### src/rtl/sum_pkg.sv
// Shared definitions for the summator and its BCD conversion stage.
// Provides the converter state enum, bus-width constants and a digit-count helper.
package sum_pkg;

    localparam int SUM_WIDTH  = 8;
    localparam int BCD_DIGITS = 3;

    typedef enum logic [1:0] {
        IDLE  = 2'd0,
        SHIFT = 2'd1,
        DONE  = 2'd2
    } conv_state_t;

    // Decimal digits needed to show the largest unsigned value of a width.
    function automatic int bcd_digits_for(input int width);
        longint max_val;
        int     n;
        max_val = (longint'(1) << width) - 64'd1;
        n = 1;
        while (max_val >= 64'd10) begin
            max_val = max_val / 64'd10;
            n = n + 1;
        end
        return n;
    endfunction

endpackage

### src/rtl/bcd_nibble_adjust.sv
// Double-dabble digit correction: adds 3 to a BCD nibble of 5 or more.
// Ports: nibble (4-bit digit in), adjusted (4-bit corrected digit out).
module bcd_nibble_adjust (
    input  logic [3:0] nibble,
    output logic [3:0] adjusted
);

    assign adjusted = (nibble >= 4'd5) ? nibble + 4'd3 : nibble;

endmodule

### src/rtl/sum_bcd_converter.sv
// Sequential binary-to-packed-BCD converter behind the summator, one bit per clock.
// Ports: clk, reset (sync, active-high); in_data/in_valid/in_ready upstream handshake;
// out_bcd/out_bin/out_valid/out_ready downstream handshake, result held until consumed.
module sum_bcd_converter
    import sum_pkg::*;
#(
    parameter int WIDTH  = SUM_WIDTH,
    parameter int DIGITS = BCD_DIGITS
) (
    input  logic                  clk,
    input  logic                  reset,
    input  logic [WIDTH-1:0]      in_data,
    input  logic                  in_valid,
    output logic                  in_ready,
    output logic [4*DIGITS-1:0]   out_bcd,
    output logic [WIDTH-1:0]      out_bin,
    output logic                  out_valid,
    input  logic                  out_ready
);

    localparam int BW = 4 * DIGITS;
    localparam int CW = $clog2(WIDTH);

    if (DIGITS < bcd_digits_for(WIDTH)) begin : g_digits_check
        $error("DIGITS too small for WIDTH");
    end

    conv_state_t state;
    conv_state_t state_next;

    logic [WIDTH-1:0]    bin_shift;
    logic [BW-1:0]       bcd_acc;
    logic [BW-1:0]       bcd_adj;
    logic [BW+WIDTH-1:0] shifted;
    logic [CW-1:0]       cnt;
    logic                last_shift;

    for (genvar d = 0; d < DIGITS; d++) begin : g_adj
        bcd_nibble_adjust u_adj (
            .nibble   (bcd_acc[4*d +: 4]),
            .adjusted (bcd_adj[4*d +: 4])
        );
    end

    // Top bit of the adjusted accumulator is always 0 and falls off here.
    assign shifted    = {bcd_adj, bin_shift} << 1;
    assign last_shift = (cnt == CW'(WIDTH - 1));

    always_ff @(posedge clk) begin
        if (reset) begin
            state <= IDLE;
        end else begin
            state <= state_next;
        end
    end

    always_comb begin
        state_next = state;
        in_ready   = 1'b0;
        out_valid  = 1'b0;
        unique case (state)
            IDLE: begin
                in_ready = 1'b1;
                if (in_valid) begin
                    state_next = SHIFT;
                end
            end
            SHIFT: begin
                if (last_shift) begin
                    state_next = DONE;
                end
            end
            DONE: begin
                out_valid = 1'b1;
                if (out_ready) begin
                    state_next = IDLE;
                end
            end
            default: begin
                state_next = IDLE;
            end
        endcase
    end

    always_ff @(posedge clk) begin
        if (reset) begin
            bin_shift <= '0;
            bcd_acc   <= '0;
            out_bin   <= '0;
            cnt       <= '0;
        end else begin
            unique case (state)
                IDLE: begin
                    if (in_valid) begin
                        bin_shift <= in_data;
                        bcd_acc   <= '0;
                        out_bin   <= in_data;
                        cnt       <= '0;
                    end
                end
                SHIFT: begin
                    bcd_acc   <= shifted[BW+WIDTH-1:WIDTH];
                    bin_shift <= shifted[WIDTH-1:0];
                    cnt       <= cnt + 1'b1;
                end
                default: begin
                end
            endcase
        end
    end

    assign out_bcd = bcd_acc;

endmodule

### config.mk
export PLATFORM = ihp-sg13g2
export DESIGN_NAME = sum_bcd_converter
export DESIGN_NICKNAME = d
export VERILOG_FILES = /design/src/rtl/sum_pkg.sv /design/src/rtl/bcd_nibble_adjust.sv /design/src/rtl/sum_bcd_converter.sv
export SDC_FILE = /design/constraint.sdc
export NUM_CORES = 1
export LEC_CHECK = 0
export ABC_AREA = 1
export BUFFER_PORTS_ARGS = -buffer_cell sg13g2_buf_4
export CAP_MARGIN = 20
export CELL_PAD_IN_SITES_DETAIL_PLACEMENT = 0
export CELL_PAD_IN_SITES_GLOBAL_PLACEMENT = 1
export CORE_UTILIZATION = 45
export CTS_BUF_LIST = sg13g2_buf_8
export DETAILED_ROUTE_END_ITERATION = 8
export GPL_TIMING_DRIVEN = 0
export PLACE_DENSITY_LB_ADDON = 0.1
export SLEW_MARGIN = 20
export SYNTH_ARGS = -nofsm -noshare
export SYNTH_HDL_FRONTEND = slang
export SYNTH_SLANG_ARGS = --single-unit
### constraint.sdc
create_clock -name clk -period 1.1 [get_ports clk]
set_clock_uncertainty 0.1 [all_clocks]
set_input_delay 0.11 -clock clk [delete_from_list [all_inputs] [get_ports clk]]
set_output_delay 0.11 -clock clk [all_outputs]
set_load 0.05 [all_outputs]
# Yosys cells after proc, flatten, opt, wreduce, memory -nomap -nowiden
# Cells that the tools add are included.
[word_totals] ff_bits=33 output_inout_bits=22 word_cells=38
[op_classes] addsub=4 order_cmp=3 eq_ne=6 mux=15 reduce_logical=5
[ops] cell="$pmux 12 s2" n=1
[ops] cell="$pmux 8 s2" n=1
[ops] cell="$ge 4x3->1 const B" n=3
[ops] cell="$mux 12" n=1
[ops] cell="$add 4x2->4 const B" n=2
[ops] cell="$mux 4" n=2
[ops] cell="$mux 8" n=1
[ops] cell="$mux 2" n=3
[ops] cell="$mux 3" n=2
[ops] cell="$ne 2x2->1 const B" n=3
[ops] cell="$pmux 2 s3" n=1
[ops] cell="$pmux 3 s2" n=1
[ops] cell="$reduce_and 2->1" n=2
[ops] cell="$add 3x1->3 const B" n=1
[ops] cell="$add 3x2->3 const B" n=1
[ops] cell="$eq 3x3->1 const B" n=1
[ops] cell="$reduce_and 3->1" n=1
[ops] cell="$eq 2x1->1 const B" n=1
[ops] cell="$eq 2x2->1 const B" n=1
[ops] cell="$logic_not 2->1" n=1
[ops] cell="$mux 1" n=2
[ops] cell="$reduce_bool 2->1" n=1

# Depth between registers and ports, before layout
# Gate-level depths: netlist (run 1).
[depth] ltp_word=3 mapped_depth=9

# Modules after synthesis
# From an unflattened synthesis (run 1), not the netlist that was laid out.
[unflattened] cells_unflattened=200 area_unflattened_um2=3149.3
[modules_own_cells] module="sum_bcd_converter" instances=1 cells_each=158 area_each_um2=2746.5
[modules_own_cells] module="bcd_nibble_adjust" instances=3 cells_each=14 area_each_um2=134.3

# Least setup slack after synthesis (run 1)
# Ideal clock, no wire load.
[synth_path] path_kind="reg-to-reg" start="register state[0]" end="register out_bin[0]" setup_time_ns=0.126 arrival_ns=0.814 required_ns=0.874 slack_ns=0.060 stages_incl_launch_ff=6 path_buffers=1 path_cell_list="dfrbpq_1 nor2_2 nand2_2 buf_2 nand2_1 a21oi_1"
[synth_between] elab_chain_cells=2
[synth_rtl] item="start: declaration" line_no="sum_bcd_converter.sv:28" text="conv_state_t state;"
[synth_rtl] item="start signal: assignment" line_no="sum_bcd_converter.sv:53" text="state <= state_next;"
[synth_rtl] item="$logic_not 2->1" line_no="sum_bcd_converter.sv:92" text="unique case (state)"
[synth_rtl] item="$reduce_and 2->1 (no source line)"
[synth_rtl] item="end signal: assignment" line_no="sum_bcd_converter.sv:97" text="out_bin <= in_data;"
[synth_rtl] item="end: declaration" line_no="sum_bcd_converter.sv:16" text="output logic [WIDTH-1:0] out_bin,"
# No other way between the ends.
# A chain may end at the register's enable or synchronous reset.

# Final worst setup path (run 1)
[layout_path] start="register state[0]" end="register bin_shift[7]"
[layout_between] elab_chain_cells=3
[layout_rtl] item="$eq 2x1->1 or $logic_not 2->1 (tied branches)" line_no="sum_bcd_converter.sv:92"
[layout_rtl] item="$reduce_bool 2->1 (no source line) or $ne 2x2->1 (tied branches)"
[layout_rtl] item="$reduce_and 2->1 (no source line)"
[layout_rtl] item="end signal: assignment" line_no="sum_bcd_converter.sv:95" text="bin_shift <= in_data;"
[layout_rtl] item="end signal: assignment" line_no="sum_bcd_converter.sv:103" text="bin_shift <= shifted[WIDTH-1:0];"
[layout_rtl] item="end: declaration" line_no="sum_bcd_converter.sv:31" text="logic [WIDTH-1:0] bin_shift;"
# Several ways; a longest one is shown, not always the timed one.

==> results of run 1 <==
[state kept, by name, summed over array words and instances, names as in the netlist]
register and cells:
cnt 3, out_bcd 12, state 2, bin_shift 8
out_bin 8
[path summary, 6_finish.rpt]
path | start | endpoint | depth (start not counted)
worst max-delay path | state[0] | bin_shift[7] | 6
worst min-delay path | in_data[0] | out_bin[0] | 3
worst max register to register | state[0] | bin_shift[7] | 6
worst min register to register | out_bin[6] | out_bin[6] | 2
[worst max-delay path: stages, from the launching register on]
cell	delay, ns
dfrbpq_2	0.21
inv_4	0.03
a21oi_2	0.13
buf_8	0.12
buf_1	0.15
o21ai_1	0.09
a21oi_1	0.07
[cells in the final DEF (no fill, tap or decap), drive strengths merged]
cell type	Yosys	final
o21ai	16	16
buf	8	61
nand2b	2	2
nand3b	3	3
a21oi	40	40
nand3	12	12
a221oi	1	1
a21o	3	3
dlygate4sd3	0	1
nor2b	9	9
dfrbpq	33	33
nor2	6	6
inv	22	29
tiehi	1	33
a22oi	1	1
nand2	37	37
[power breakdown]
part / total [uW] / switching [uW] / internal (uW)
clock network: 967 / 348 / 618
registers: 1750 / 29.2 / 1720
logic: 387 / 226 / 161
total: 3110 / 603 / 2500
[cells by family after synthesis]
family	Yosys count	share of synthesized area, %
flip-flops	33	52.7
AO/OA/AOI/OAI	61	19.1
buffers and inverters	30	8.69
other	1	0.236
AND/OR/NAND/NOR	69	19.3
[routing by layer]
layer	GRT usage, %	vias to the layer above	part of all wire, %
Metal1	-	823	-
Metal2	15.4	637	56
Metal5	0	-	0
Metal3	9.26	7	43
Metal4	0	0	1.1
[layout make-up]
class                   count  area [um^2]
plain buffers               8          129
clock buffers               9          212
clock inverters             7         38.1
fillers                   364         2370
inverters                  22          138
multi-input cells         130         1180
flip-flops and latches     33         1620
tie cells                  33          240
repair buffers             45          593
[metrics by stage]
step                      total power [uW]  hold slack (ns)  setup WS, ns  std cells  cell area (um^2)
after floorplan                       2000            0.142        0.0597        226              3300
after global placement                2120            0.181        0.0920        258              3770
after detailed placement              2140            0.139        -0.150        267              3830
after CTS                             3120           0.0423       0.00849        285              4120
after global routing                  3230           0.0345       0.00797        287              4150
final                                 3110           0.0455        0.0710        287              4150
[timing repair]
item	in CTS	in global routing
resized for setup	4	5
hold buffers	1	0
endpoints found under the setup margin	18	27
endpoints found under the hold margin	1	0
pin swaps	1	1
setup buffers	1	2
==> impl_metrics.json, run 1 <==
{
  "start_util_pct": 47.1,
  "dr_wl_metal3_um": 2380,
  "pwr_density_cell_nw_per_um2": 749,
  "post_synth.cell_area_avg_um2": 15.8,
  "wl_metal4_um": 61,
  "cts_buffer_depth": 2,
  "die_x_um": 118,
  "syn_inst": 194,
  "grt_pass1_vias": 1529,
  "ioPinCount": 34,
  "ys_top_cells_by_count": "a21oi_1 (37), dfrbpq_1 (33), nand2_1 (31), inv_1 (16), o21ai_1 (16)",
  "syn2layout_area_growth_pct": 35.1,
  "start_kind": "flip-flop",
  "setup_violations": 0,
  "worst_pin_slew_ns": 0.176,
  "hpwl_um": 4250,
  "rsz0062_at_grt": "no",
  "routed_wl_um": 5510,
  "fin_util_pct": 63.7,
  "ys_warn_count": 1,
  "report.final.slew_viol_count": 0,
  "synth_top_area_share_pct": 52.7,
  "antennaDiodeCount": 0,
  "coreArea_um2": 6520,
  "wl_per_cell_um": 19.2,
  "fin_crit_ns": 1.03,
  "max_cap_violations": 0,
  "crit_path_max_fanout": 8,
  "status": "complete, no violations",
  "finalNetCount": 294,
  "ff2ff_setup_slack_ns": 0.07,
  "antenna_found_initial": 0,
  "drt_iter0_drc": 61,
  "ant_nets": 0,
  "wl_metal2_um": 3060,
  "ys_seq_area_share_pct": 52.7,
  "vias_per_cell": 5.11,
  "grt_pass1_wl_um": 9060,
  "numCtsBuffers": 9,
  "cp-end-kind": "flip-flop",
  "synth_area_um2": 3070,
  "drc": 0,
  "drv_fanout": 0,
  "cts.sinks": 33,
  "portBuffers": 32,
  "synth_top_area_cell": "dfrbpq_1",
  "finalCritPeriodShare_pct": 93.5,
  "routabilityCongestion": 0.523,
  "rows": 21,
  "dieArea_um2": 13800,
  "synth.most_common_cell": "a21oi_1",
  "arrival_ns": 0.97,
  "clk-insertion-delay-late_ns": 0.17,
  "synth_area_leaders": "dfrbpq_1 (53%), a21oi_1 (11%), nand2_1 (7.3%)",
  "slew_headroom_pct": 93.0,
  "synth_ff_type": "dfrbpq_1",
  "nWellTaps": 0,
  "dr.pass1.iters": 4,
  "via_count": 1467,
  "drive_gt1_share_pct": 25.1,
  "cts_tree": "built",
  "ir_drop_mv": 4.10,
  "die_height_um": 118,
  "grt_use_total_pct": 5.96,
  "max_freq_ghz": 0.972,
  "gr-total-overflow": 0,
  "timing_hold_violations_final": 0,
  "critPathRequiredTime_ns": 1.04,
  "grt_max_degree": 9,
  "clockRootBuffer": "buf_8",
  "clk_pin_slew_ns": 0.03,
  "synth_cell_types": 23,
  "critPathKind": "reg -> reg",
  "power_leakage_uw": 0.171,
  "hp-class": "in -> reg",
  "cts_max_level": 3,
  "ys_seq_elements": 33,
  "fin_tns_setup_ns": 0
}
No activity file was read; power rests on OpenSTA's default activity.
==> inputs of run 2 (changes only) <==
ABC_AREA = unset   (was 1)
CAP_MARGIN = unset   (was 20)
==> run 2 against run 1 <==
Synthesized area shrank 3.3%. First-iteration DRC count rose by 62%. Final cell count decreased by 5.2%. Clock power increased by 1%. Wire length grew 2.2%. Hold slack worse by 0.031 ns. Power fell by 5.9%. Register-to-register slack got worse by 0.02 ns. Critical path depth grew 1. Synthesized cell count is 8.8% lower. Sequential power fell by 3%.
==> impl_metrics.json, run 2 <==
{
  "max_freq_ghz": 0.953,
  "dpl-instance-area_um2": 3740,
  "cpPeakStageDelay_ns": 0.21,
  "power_frac_seq_pct": 58.3,
  "grt_pass1_vias": 1402,
  "synth_top_area_cell": "dfrbpq_1",
  "cts_tree": "built",
  "largest_reg_flops": 12,
  "status": "complete, no violations",
  "via_count": 1430,
  "gr-total-overflow": 0,
  "final_common_cell": "buf_4",
  "finalNetCount": 279,
  "cts_buffer_depth": 2,
  "fin_crit_ns": 1.05,
  "min-delay-start": "in_data[6]",
  "ff2ff_setup_slack_ns": 0.05,
  "slew_headroom_pct": 93.3,
  "portBuffers": 32,
  "synth_ff_type": "dfrbpq_1",
  "max_cap_violations": 0,
  "start_util_pct": 46.4,
  "worst_pin_slew_ns": 0.169,
  "hp-class": "in -> reg",
  "cp-end-kind": "flip-flop",
  "rows": 21,
  "grt_use_total_pct": 6.04,
  "pre_cts_ws_ns": -0.270,
  "crit_buf_inv": 4,
  "report.final.slew_viol_count": 0,
  "ioPinCount": 34,
  "drive_gt1_share_pct": 22.8,
  "post_synth.cell_area_avg_um2": 16.8,
  "hpwl_um": 4210,
  "cpMostUsedCell": "buf_8",
  "crit_path_max_fanout": 8,
  "syn2layout_area_growth_pct": 37.5,
  "critPathKind": "reg -> reg",
  "coreArea_um2": 6400,
  "wl_metal4_um": 143,
  "cts.sinks": 33,
  "wl_metal2_um": 3120,
  "ys_seq_elements": 33,
  "cp_cell_sequence": "nor2b_2 -> buf_8 -> buf_8 -> nand2b_2 -> buf_4 -> buf_8 -> o21ai_1",
  "drc": 0,
  "reg2regPathDepth": 7,
  "setup_slack_ns": 0.0507,
  "synth_area_um2": 2970,
  "ir_drop_mv": 16.0,
  "synth.most_common_cell": "nand2_1",
  "ys_warn_count": 1,
  "vias_per_cell": 5.26,
  "final_cell_mix": "buf_4 (36), nand2_1 (35), tiehi (33)",
  "path_delay_family": "buffers and inverters",
  "dr_wl_metal3_um": 2360,
  "combPwrFrac_pct": 8.2,
  "cts_max_level": 3,
  "antennaDiodeCount": 0,
  "intPower_uw": 2410,
  "ys_top_cells_by_count": "nand2_1 (35), dfrbpq_1 (33), a21oi_1 (23), nor2_1 (16), o21ai_1 (16)",
  "dr.pass1.iters": 4,
  "reg2reg_from": "state[0]",
  "antenna_found_initial": 0,
  "power_switching_uw": 513,
  "synth_top_area_share_pct": 54.4,
  "rr_endpoint": "out_bcd[6]",
  "ys_seq_area_share_pct": 54.4,
  "min_path_cells": 3,
  "start_kind": "flip-flop",
  "critPathRequiredTime_ns": 1.04,
  "routed_wl_um": 5630,
  "grt_pass1_wl_um": 8860,
  "fin_util_pct": 63.8,
  "arrival_ns": 0.99,
  "dieArea_um2": 13500,
  "pwr_density_cell_nw_per_um2": 716,
  "finalCritPeriodShare_pct": 95.4,
  "syn_inst": 177,
  "grt_max_degree": 9,
  "nWellTaps": 0,
  "ctsHoldBuffers": 0,
  "die_x_um": 116,
  "ant_nets": 0,
  "timing_hold_violations_final": 0,
  "clk-insertion-delay-late_ns": 0.17,
  "drt_iter0_drc": 99,
  "setup_violations": 0,
  "top_layer": "Metal4",
  "n_fill_cell": 350,
  "clk_pin_slew_ns": 0.03,
  "holdPathEnd": "out_bin[6]",
  "power_leakage_uw": 0.168,
  "routabilityCongestion": 0.469,
  "clockRootBuffer": "buf_8",
  "clockPowerShare_pct": 33.5,
  "synth_cell_types": 28,
  "numCtsBuffers": 9,
  "synth_area_leaders": "dfrbpq_1 (54%), nand2_1 (8.6%), a21oi_1 (7.0%)",
  "wl_per_cell_um": 20.7,
  "drv_fanout": 0,
  "fin_area_um2": 4080,
  "die_height_um": 116,
  "slowest_stage": "dfrbpq_2",
  "swShare_pct": 17.6
}
## run 2: cell types whose count changed after synthesis, moves of 5 or more
cell      previous run  this run
nor2_1               4        16
a221oi_1             1         6
nand3_1             12         0
inv_1               16         7
a21oi_1             37        23
nor2b_1              8         0
## run 2: per-layer routing
layer,vias to the layer above,track usage (%)
Metal4,0,0
Metal5,-,0
Metal3,24,8.74
Metal2,614,16.5
Metal1,792,-
## run 2: timing repair
action                                  in CTS  in global routing
endpoints found under the setup margin      22                 20
gates resized for setup                      8                  6
setup buffers                                4                  2
pin swaps                                    1                  4
endpoints found under the hold margin        0                  0
## run 2: worst max path at each step
stage             start            to  slack, ns  cells past startpoint
2_1_floorplan  state[1]      state[1]      0.006                      4
3_3_place_gp   state[0]  bin_shift[1]       0.05                      4
3_5_place_dp   state[0]    out_bcd[6]      -0.27                      7
4_1_cts        state[0]    out_bcd[6]      0.004                      7
5_1_grt        state[0]    out_bin[2]      -0.02                      7
6_report       state[0]    out_bcd[6]       0.05                      7
## run 2: layout make-up
cell class	count	area, um^2	share of cell area, %
plain buffers	8	122	2.98
clock buffers	9	212	5.20
clock inverters	7	38.1	0.933
inverters	7	39.9	0.977
multi-input cells	128	1190	29.1
flip-flops and latches	33	1620	39.6
tie cells	33	240	5.86
repair buffers	47	624	15.3
## run 2: cell families after synthesis
kind of cell           count (synthesis)  synth area share [%]
other                                  1                 0.244
flip-flops                            33                  54.4
AND/OR/NAND/NOR                       72                  20.1
multiplexers                           2                  1.22
XOR/XNOR                               3                  1.47
AO/OA/AOI/OAI                         51                  17.2
buffers and inverters                 15                  5.38
## run 2: worst min-delay path, delay by kind of cell
| kind | cells | cell delay, ns |
|---|---|---|
| AO/OA/AOI/OAI | 1 | 0.05 |
| AND/OR/NAND/NOR | 1 | 0.03 |
| buffers and inverters | 1 | 0.06 |
## run 2: power by group through the flow
stage                     combinational, uW  sequential (uW)  clock [uW]
final                                   240             1700         979
after global routing                    264             1710        1060
after CTS                               230             1700         996
after detailed placement                221             1720           0
after global placement                  209             1710           0
after floorplan                         113             1740           0
## run 2: metrics by stage
stage / cells / TNS, ns / hold WS [ns] / total power, uW
finish: 272 / 0 / 0.0146 / 2920
global route: 272 / -0.0364 / 0.0109 / 3030
CTS: 270 / 0 / 0.00964 / 2930
detailed placement: 250 / -3.18 / 0.192 / 1940
global placement: 241 / 0 / 0.179 / 1920
floorplan: 209 / 0 / 0.116 / 1850
==> inputs of run 3 (changes only) <==
ABC_AREA = 1   (was unset)
RECOVER_POWER = 100   (was unset)
==> run 3 against run 2 <==
Largest cell class unchanged. Non-clock buffer count shrank 2. Global-route usage decreased by 0.077 points. First-iteration DRC count decreased by 38%. Clock power is 1% lower. Maximum frequency up 2.0%. Setup slack improved by 0.021 ns. Via count rose by 2.6%. Highest routed layer unchanged.
==> impl_metrics.json, run 3 (synthesized netlist as in run 1, its figures left out) <==
{
  "status": "complete, no violations",
  "gr-total-overflow": 0,
  "ant_nets": 0,
  "wl_metal4_um": 56,
  "die_x_um": 118,
  "dr.pass1.iters": 4,
  "dp_cells": 267,
  "worst_pin_slew_ns": 0.226,
  "p_total_uw": 3080,
  "grt_use_total_pct": 5.96,
  "clockRootBuffer": "buf_8",
  "grt_pass1_vias": 1529,
  "dr_wl_metal3_um": 2370,
  "min_path_cells": 3,
  "finalNetCount": 294,
  "pwr_density_cell_nw_per_um2": 773,
  "grt_max_degree": 9,
  "cpPeakStageDelay_ns": 0.21,
  "drv_fanout": 0,
  "antennaDiodeCount": 0,
  "grt_pass1_wl_um": 9060,
  "fin_area_um2": 3990,
  "dieArea_um2": 13800,
  "reg2regPathDepth": 6,
  "cts_tree": "built",
  "max_cap_violations": 0,
  "coreArea_um2": 6520,
  "setup_slack_ns": 0.0715,
  "portBuffers": 32,
  "ff2ff_setup_slack_ns": 0.07,
  "holdPathEnd": "out_bin[0]",
  "cts.sinks": 33,
  "via_count": 1467,
  "ff_latch_area_um2": 1620,
  "numCtsBuffers": 9,
  "cp-end-kind": "flip-flop",
  "timing_hold_violations_final": 0,
  "finalCritPeriodShare_pct": 93.5,
  "reg2reg_from": "state[0]",
  "n_fill_cell": 377,
  "rsz0062_at_grt": "no",
  "syn2layout_area_growth_pct": 29.9,
  "nWellTaps": 0,
  "die_height_um": 118,
  "report.final.slew_viol_count": 0,
  "stdcell_count": 287,
  "routed_wl_um": 5520,
  "fin_crit_ns": 1.03,
  "cts_buffer_depth": 2,
  "start_util_pct": 47.1,
  "whs_ns": 0.0460,
  "min-delay-start": "in_data[0]",
  "hp-class": "in -> reg",
  "rr_endpoint": "bin_shift[7]",
  "cts_max_level": 3,
  "wl_metal2_um": 3090,
  "drc": 0,
  "vias_per_cell": 5.11,
  "arrival_ns": 0.97,
  "ioPinCount": 34,
  "final_cell_mix": "a21oi_1 (37), nand2_1 (33), tiehi (33)",
  "power_leakage_uw": 0.176,
  "max_freq_ghz": 0.972,
  "routabilityCongestion": 0.523,
  "drive_gt1_share_pct": 17.1,
  "crit_buf_inv": 3,
  "hpwl_um": 4250,
  "crit_path_max_fanout": 8,
  "critPathRequiredTime_ns": 1.04,
  "clk-insertion-delay-late_ns": 0.17,
  "start_kind": "flip-flop",
  "largest_reg_flops": 12,
  "dpl-instance-area_um2": 3830,
  "drt_iter0_drc": 61,
  "pre_cts_ws_ns": -0.150,
  "slew_headroom_pct": 91.0,
  "cp_cell_sequence": "inv_4 -> a21oi_2 -> buf_8 -> buf_1 -> o21ai_1 -> a21oi_1",
  "ir_drop_mv": 4.10,
  "slowest_stage": "dfrbpq_2",
  "path_delay_family": "compound AO/OA/AOI/OAI gates",
  "final_common_cell": "a21oi_1",
  "setup_violations": 0,
  "antenna_found_initial": 0,
  "wl_per_cell_um": 19.2,
  "multi_input_area_um2": 1170,
  "critPathKind": "reg -> reg",
  "clk_pin_slew_ns": 0.03,
  "rows": 21
}
## run 3: final cells by class
| class | count | area share, % |
|---|---|---|
| sequential | 33 | 40.6 |
| multi-input combinational | 130 | 29.4 |
| timing repair buffer | 45 | 11.1 |
| tie | 33 | 6.01 |
| clock buffer | 9 | 5.32 |
| inverter | 22 | 3.46 |
| buffer | 8 | 3.23 |
| clock inverter | 7 | 0.955 |
## run 3: worst max-delay path by stage
stage | end | from | slack [ns] | cells past startpoint
final | bin_shift[7] | state[0] | 0.07 | 6
after global routing | bin_shift[7] | state[0] | 0.008 | 6
after CTS | out_bcd[0] | state[0] | 0.008 | 7
after detailed placement | out_bcd[11] | state[0] | -0.15 | 7
after global placement | out_bcd[9] | state[0] | 0.09 | 5
after floorplan | out_bin[0] | state[0] | 0.06 | 5
## run 3: timing repair
action                     4_1_cts  5_1_grt
setup endpoints to repair       18       27
gates resized for setup          4        5
pin swaps                        1        1
setup buffers                    1        2
hold endpoints to repair         1        0
hold buffers                     1        0
## run 3: metrics by stage
stage                     util [%]  setup TNS (ns)
after CTS                     63.2               0
after floorplan                  -               0
after global placement        57.8               0
after global routing          61.2               0
after detailed placement      58.8           -2.10
final                         61.2               0
## run 3: per-layer routing
layer / GRT usage (%) / vias up / share of wire (%)
Metal3: 9.26 / 5 / 43
Metal1: - / 819 / -
Metal2: 15.4 / 643 / 56
Metal5: 0 / - / 0
Metal4: 0 / 0 / 1.0
## run 3: power breakdown
part / switching (uW) / internal [uW] / total [uW]
sequential: 27.7 / 1720 / 1750
clock: 348 / 618 / 967
combinational: 226 / 140 / 366
## run 3: worst reg2reg max path, stage by stage, from the launching register on
cell,delay [ns]
dfrbpq_2,0.21
inv_4,0.03
a21oi_2,0.14
buf_8,0.12
buf_1,0.15
o21ai_1,0.09
a21oi_1,0.07
